## src/rtl/tx_sync_if.sv

```systemverilog
// tx_sync_if: control bundle between the tx start-up sequencer and the
// surrounding gearing logic (request/lock in, clock-sync/gearbox controls out).
interface tx_sync_if;
    logic init;
    logic lock;
    logic eclk_stop;
    logic div_reset;
    logic tx_ready;

    // Driven by the system side and the PLL; observes the sequencer outputs.
    modport master (
        output init,
        output lock,
        input  eclk_stop,
        input  div_reset,
        input  tx_ready
    );

    // The sequencer itself.
    modport slave (
        input  init,
        input  lock,
        output eclk_stop,
        output div_reset,
        output tx_ready
    );
endinterface

```

## src/rtl/tx_sync.sv

```systemverilog
// tx_sync: transmit-side DDR gearing start-up sequencer. Waits for PLL lock
// and an init request, then stops the edge clock, releases the divider and
// gearbox reset, restarts the edge clock and reports ready. Losing lock or
// init at any point drops straight back to the idle, divider-in-reset state.
module tx_sync #(
    parameter int WAIT_CYC = 4,
    parameter int CNT_W    = 8
) (
    input  logic      clk,
    input  logic      rst,
    tx_sync_if.slave  bus
);

    typedef enum logic [5:0] {
        WAIT_LOCK = 6'b000001,
        SETTLE    = 6'b000010,
        STOP      = 6'b000100,
        REL_RST   = 6'b001000,
        START     = 6'b010000,
        READY     = 6'b100000
    } state_t;

    localparam logic [CNT_W-1:0] CNT_LAST = CNT_W'(WAIT_CYC - 1);
    localparam logic [CNT_W-1:0] CNT_MAX  = {CNT_W{1'b1}};

    state_t           state;
    state_t           state_nxt;
    logic [CNT_W-1:0] cnt;
    logic             lock_p1;
    logic             lock_s;
    logic             abort;
    logic             done;
    logic             eclk_stop_q;
    logic             div_reset_q;
    logic             tx_ready_q;

    // Two-flop synchroniser bringing the asynchronous PLL lock into clk.
    always_ff @(posedge clk) begin
        if (rst) begin
            lock_p1 <= 1'b0;
            lock_s  <= 1'b0;
        end else begin
            lock_p1 <= bus.lock;
            lock_s  <= lock_p1;
        end
    end

    assign abort = ~bus.init | ~lock_s;
    assign done  = (cnt == CNT_LAST);

    // Next-state selection; abort outranks dwell completion in every active state.
    always_comb begin
        state_nxt = state;
        if (state != WAIT_LOCK && abort) begin
            state_nxt = WAIT_LOCK;
        end else begin
            case (state)
                WAIT_LOCK: if (bus.init && lock_s) state_nxt = SETTLE;
                SETTLE:    if (done)               state_nxt = STOP;
                STOP:      if (done)               state_nxt = REL_RST;
                REL_RST:   if (done)               state_nxt = START;
                START:     if (done)               state_nxt = READY;
                READY:                             state_nxt = READY;
                default:                           state_nxt = WAIT_LOCK;
            endcase
        end
    end

    // State, dwell counter and outputs, with outputs decoded from the next state.
    always_ff @(posedge clk) begin
        if (rst) begin
            state       <= WAIT_LOCK;
            cnt         <= '0;
            eclk_stop_q <= 1'b0;
            div_reset_q <= 1'b1;
            tx_ready_q  <= 1'b0;
        end else begin
            state <= state_nxt;
            if (state_nxt != state) begin
                cnt <= '0;
            end else if (cnt != CNT_MAX) begin
                cnt <= cnt + 1'b1;
            end
            case (state_nxt)
                SETTLE:  begin eclk_stop_q <= 1'b0; div_reset_q <= 1'b1; tx_ready_q <= 1'b0; end
                STOP:    begin eclk_stop_q <= 1'b1; div_reset_q <= 1'b1; tx_ready_q <= 1'b0; end
                REL_RST: begin eclk_stop_q <= 1'b1; div_reset_q <= 1'b0; tx_ready_q <= 1'b0; end
                START:   begin eclk_stop_q <= 1'b0; div_reset_q <= 1'b0; tx_ready_q <= 1'b0; end
                READY:   begin eclk_stop_q <= 1'b0; div_reset_q <= 1'b0; tx_ready_q <= 1'b1; end
                default: begin eclk_stop_q <= 1'b0; div_reset_q <= 1'b1; tx_ready_q <= 1'b0; end
            endcase
        end
    end

    assign bus.eclk_stop = eclk_stop_q;
    assign bus.div_reset = div_reset_q;
    assign bus.tx_ready  = tx_ready_q;

endmodule

```

## src/flat_wrapper.sv

```systemverilog
// flat-port wrapper written by rule: the top's interface ports become plain ports
module tx_sync_flat 
#(
    parameter int WAIT_CYC = 4,
    parameter int CNT_W    = 8
)
  (clk, rst, bus_init, bus_lock, bus_eclk_stop, bus_div_reset, bus_tx_ready);
  tx_sync_if bus_i ();
  input  logic clk;
  input  logic rst;
  input wire logic [$bits(bus_i.init)-1:0] bus_init;
  input wire logic [$bits(bus_i.lock)-1:0] bus_lock;
  output wire logic [$bits(bus_i.eclk_stop)-1:0] bus_eclk_stop;
  output wire logic [$bits(bus_i.div_reset)-1:0] bus_div_reset;
  output wire logic [$bits(bus_i.tx_ready)-1:0] bus_tx_ready;
  assign bus_i.init = bus_init;
  assign bus_i.lock = bus_lock;
  assign bus_eclk_stop = bus_i.eclk_stop;
  assign bus_div_reset = bus_i.div_reset;
  assign bus_tx_ready = bus_i.tx_ready;
  tx_sync #(.WAIT_CYC(WAIT_CYC), .CNT_W(CNT_W)) u_core (.clk(clk), .rst(rst), .bus(bus_i));
endmodule
```

## config.mk

```make
export PLATFORM = asap7
export DESIGN_NAME = tx_sync_flat
export DESIGN_NICKNAME = d
export VERILOG_FILES = /design/src/rtl/tx_sync_if.sv /design/src/rtl/tx_sync.sv /design/src/flat_wrapper.sv
export SDC_FILE = /design/constraint.sdc
export NUM_CORES = 1
export LEC_CHECK = 0
export BUFFER_PORTS_ARGS = -buffer_cell BUFx4_ASAP7_75t_R
export CAP_MARGIN = 40
export CORE_ASPECT_RATIO = 0.6
export CORE_MARGIN = 1.2
export CORE_UTILIZATION = 50
export CORNER = TC
export DETAILED_ROUTE_END_ITERATION = 10
export GPL_TIMING_DRIVEN = 0
export PLACE_DENSITY = 0.69
export SLEW_MARGIN = 40
export SYNTH_ARGS = -nofsm -noshare
export SYNTH_HDL_FRONTEND = slang
export SYNTH_SLANG_ARGS = --single-unit
```

## constraint.sdc

```tcl
# times in ps, capacitances in fF
create_clock -name clk -period 820 [get_ports clk]
set_input_delay 41 -clock clk [delete_from_list [all_inputs] [get_ports clk]]
set_output_delay 41 -clock clk [all_outputs]
set_load 2 [all_outputs]
```

==> results.md <==
* Outcome: completed
* Syn Std Cell Area at between 15 and 20 um^2
* Combinational share of power at under 10%
* CTS tree: built
* M4 WL at around 32 um
* Die footprint at around 66 um^2
* Startpoint types: flip-flop
* WP data arrival at 349 ps
* Hold bufs inserted after CTS at 0
* Deepest clock path buffer count at 2
* Drt wl/cell at 1.66 um
* CTS resizes at 0
* Vias/cell at 6.95
* Synthesized netlist cell count at approximately 130
* Total track usage at approximately 5.8%
* Sw frac at a little under a quarter
* Post-route ant nets at 0
* CP startpoint: u_core.state[4]$_SDFF_PP0_
* Setup crit end: u_core.cnt[6]$_SDFFE_PP0P_
* Hold WC Path Type: input pin to flip-flop
* Area delta synth->final at 11.4%
* Element type at the critical path end: flip-flop
* Flops & latches, synth at 18
* R2R cell count at 6
* NumNets Final at 143
* Drt drc at 0
* PnR worst setup slack at 505 ps
* Largest net degree at the start of global routing at 11
* Clock Latency Late Sink at 46 ps
* CP delay by family, top: simple AND/OR/NAND/NOR gates
* Routed WL at roughly 280 um
* TritonCTS buffer count at 3
* Crit path time final at between 300 and 400 ps
* Share of layout cells above drive strength 1 at between 30% and 40%
* CP max-delay cell: DFFHQNx1
* # IOs at 7
* Worst relative slew slack at 78.8%
* Clock power frac at 31.3%
* Final HPWL DP at 218 um
* H-Tree Level Count at 1
* Lkg Pwr at 18.1 nW
* DR iter-0 viols at 39
* Floorplan row count at 15
* Syn_area_per_cell at 0.124 um^2
* Vias in the first global route at ~1,100
* Tcrit/Tclk final at a little under 40%
* # Post-CTS Setup Buffers at 0
* Sequential share of the synthesized area at 33.0%
* Worst Clk Skew at 4.05 ps
* VDD IR max at about 760 uV
* RSZ-0062 raised after global routing: false
* WS Path Type: flip-flop to flip-flop
* Ant. Diodes at 0
* Setup slack, reg-to-reg at between 500 and 600 ps
* Fin. Hold Viols at 0
* NetSw at between 0.01 and 0.015 mW
* First-pass iteration count of the detailed router at 3
* Critical path depth in cells at 6
* Max stage delay on crit path at roughly 83 ps
* Net Count, Synth at between 100 and 150
* R2r startpoint: u_core.state[4]$_SDFF_PP0_
* Max Slew Vio Count at 0
* Critical-path cell list: AND4x2, AND3x1, AND3x1, OA211x2, AND3x4, AND4x2
* Int Power at between 0.03 and 0.04 mW
* Fin area at about 18 um^2
* Library cells used by synthesis at 27
* Initial core utilization at a little over half
* Final setup vio count at 0
* DR vias at roughly 1,200
* Worst-Margin Slew at 67.9 ps
* Max Freq at around 3200 MHz
* Dpl cell area at around 17 um^2
* # clock sinks at 18
* Gpl congestion at 0.538
* Root buf cell: BUFx2
* PD cells at about 2600 nW/um^2
* M2 Wirelength at around 130 um
* Max-cap viol count at 0
* Fillers at between 150 and 200
* Clock Pin Slew Worst Setup and Hold Paths at between 30 and 40 ps
* CP bufs+invs at 0
* Pre-CTS WS at 511 ps
* Worst reg2reg endpoint: u_core.cnt[6]$_SDFFE_PP0P_
* Setup TNS at 0 ps
* Die Span Y at 6.77 um
* IO Port Bufs at 6
* Gr ovfl total at 0
* Ys Warns at 1
* Die width at between 9 and 10 um
* WL M3 at about 120 um
* Core Region at 29.3 um^2
* Crit-path max FO at 8
* Worst Path Required at 854 ps
* Sequential group share of total power at about 60%
* First-pass GRT wire length at approximately 470 um
==> cell usage after synthesis <==
cell / count / share of area [%]
AOI21x1: 3 / 2.2
NAND3x1: 1 / 1.0
AND4x2: 3 / 2.2
AND4x1: 2 / 1.3
OA22x2: 1 / 0.92
AO21x1: 8 / 4.4
AOI211x1: 2 / 2.2
OA211x2: 7 / 5.1
NAND2x1: 5 / 2.7
XNOR2x2: 1 / 1.0
DFFHQNx1: 18 / 33
AO211x2: 1 / 1.5
OA21x2: 7 / 4.5
OAI21x1: 1 / 0.73
BUFx6f: 2 / 1.8
OR3x1: 6 / 3.3
OR4x1: 4 / 2.6
INVx1: 16 / 4.4
AND5x1: 2 / 1.5
XOR2x2: 3 / 3.0
AND3x4: 2 / 2.6
NOR2x1: 8 / 4.4
BUFx2: 2 / 0.92
AND3x1: 11 / 6.0
AND2x2: 8 / 4.4
OR2x2: 3 / 1.6
OR5x1: 1 / 0.73
==> per-stage QoR <==
stage	power, mW	hold WS [ps]	utilization [%]	cells
6_report	0.0454	10.8	60.5	168
5_1_grt	0.0468	8.88	60.5	168
4_1_cts	0.0458	10.5	60.5	168
3_5_place_dp	0.0323	48.8	59.4	164
3_3_place_gp	0.0323	48.8	59.4	164
2_1_floorplan	0.0314	36.5	-	128
==> power by group through the flow <==
stage / Sequential (mW) / Clock [mW] / Combinational (mW)
3_3_place_gp: 0.0280 / 0 / 0.00427
2_1_floorplan: 0.0280 / 0 / 0.00340
4_1_cts: 0.0269 / 0.0146 / 0.00431
3_5_place_dp: 0.0280 / 0 / 0.00429
5_1_grt: 0.0269 / 0.0154 / 0.00455
6_report: 0.0269 / 0.0142 / 0.00432
==> how the worst min path moves through the flow <==
| stage | from | end | slack, ps | depth (start not counted) |
|---|---|---|---|---|
| 2_1_floorplan | rst | u_core.lock_s$_SDFF_PP0_ | 36 | 1 |
| 3_3_place_gp | u_core.lock_p1$_SDFF_PP0_ | u_core.lock_s$_SDFF_PP0_ | 49 | 1 |
| 3_5_place_dp | u_core.lock_p1$_SDFF_PP0_ | u_core.lock_s$_SDFF_PP0_ | 49 | 1 |
| 4_1_cts | rst | u_core.lock_s$_SDFF_PP0_ | 10 | 2 |
| 5_1_grt | rst | u_core.lock_s$_SDFF_PP0_ | 9 | 2 |
| 6_report | rst | u_core.lock_s$_SDFF_PP0_ | 11 | 2 |
==> area by class of cell <==
type | count | area (um^2) | share of cell area (%)
Multi-Input combinational cell | 90 | 9.54 | 53.7
Inverter | 16 | 0.700 | 3.94
Tap cell | 30 | 0.875 | 4.93
Timing Repair Buffer | 6 | 0.612 | 3.45
Clock buffer | 4 | 0.335 | 1.89
Buffer | 4 | 0.437 | 2.47
Sequential cell | 18 | 5.25 | 29.6
==> metal layers <==
metal	global-route usage, %	part of all wire, %
M2	14.6	46
M3	9.84	41
M4	2.89	11
M5	0.763	1.1
M6	0	0
M7	0	0
==> state kept, by name (all words and copies together) (netlist names) <==
register	count
u_core.cnt	8
u_core.bus.div_reset	1
u_core.lock_p1	1
u_core.lock_s	1
u_core.bus.tx_ready	1
u_core.bus.eclk_stop	1
u_core.state	5
==> cell usage in the layout (no fill, tap or decap), types with 4 or more instances in the layout <==
| master | count |
|---|---|
| OR3x1 | 6 |
| OR4x1 | 4 |
| NAND2x1 | 5 |
| NOR2x1 | 8 |
| AND2x2 | 8 |
| DFFHQNx1 | 18 |
| INVx1 | 16 |
| AO21x1 | 8 |
| OA211x2 | 7 |
| BUFx2 | 5 |
| AND3x1 | 11 |
| OA21x2 | 7 |
| BUFx4 | 6 |
==> logic make-up (layout without fill, tap and decap cells) <==
logic type	count (synthesis)	after routing	synth area share [%]
AND/OR/NAND/NOR	56	56	34.3
AO/OA/AOI/OAI	30	30	21.5
XOR/XNOR	4	4	4.03
flip-flops	18	18	33.0
buffers and inverters	20	30	7.14
No activity file was read; power rests on OpenSTA's default activity.
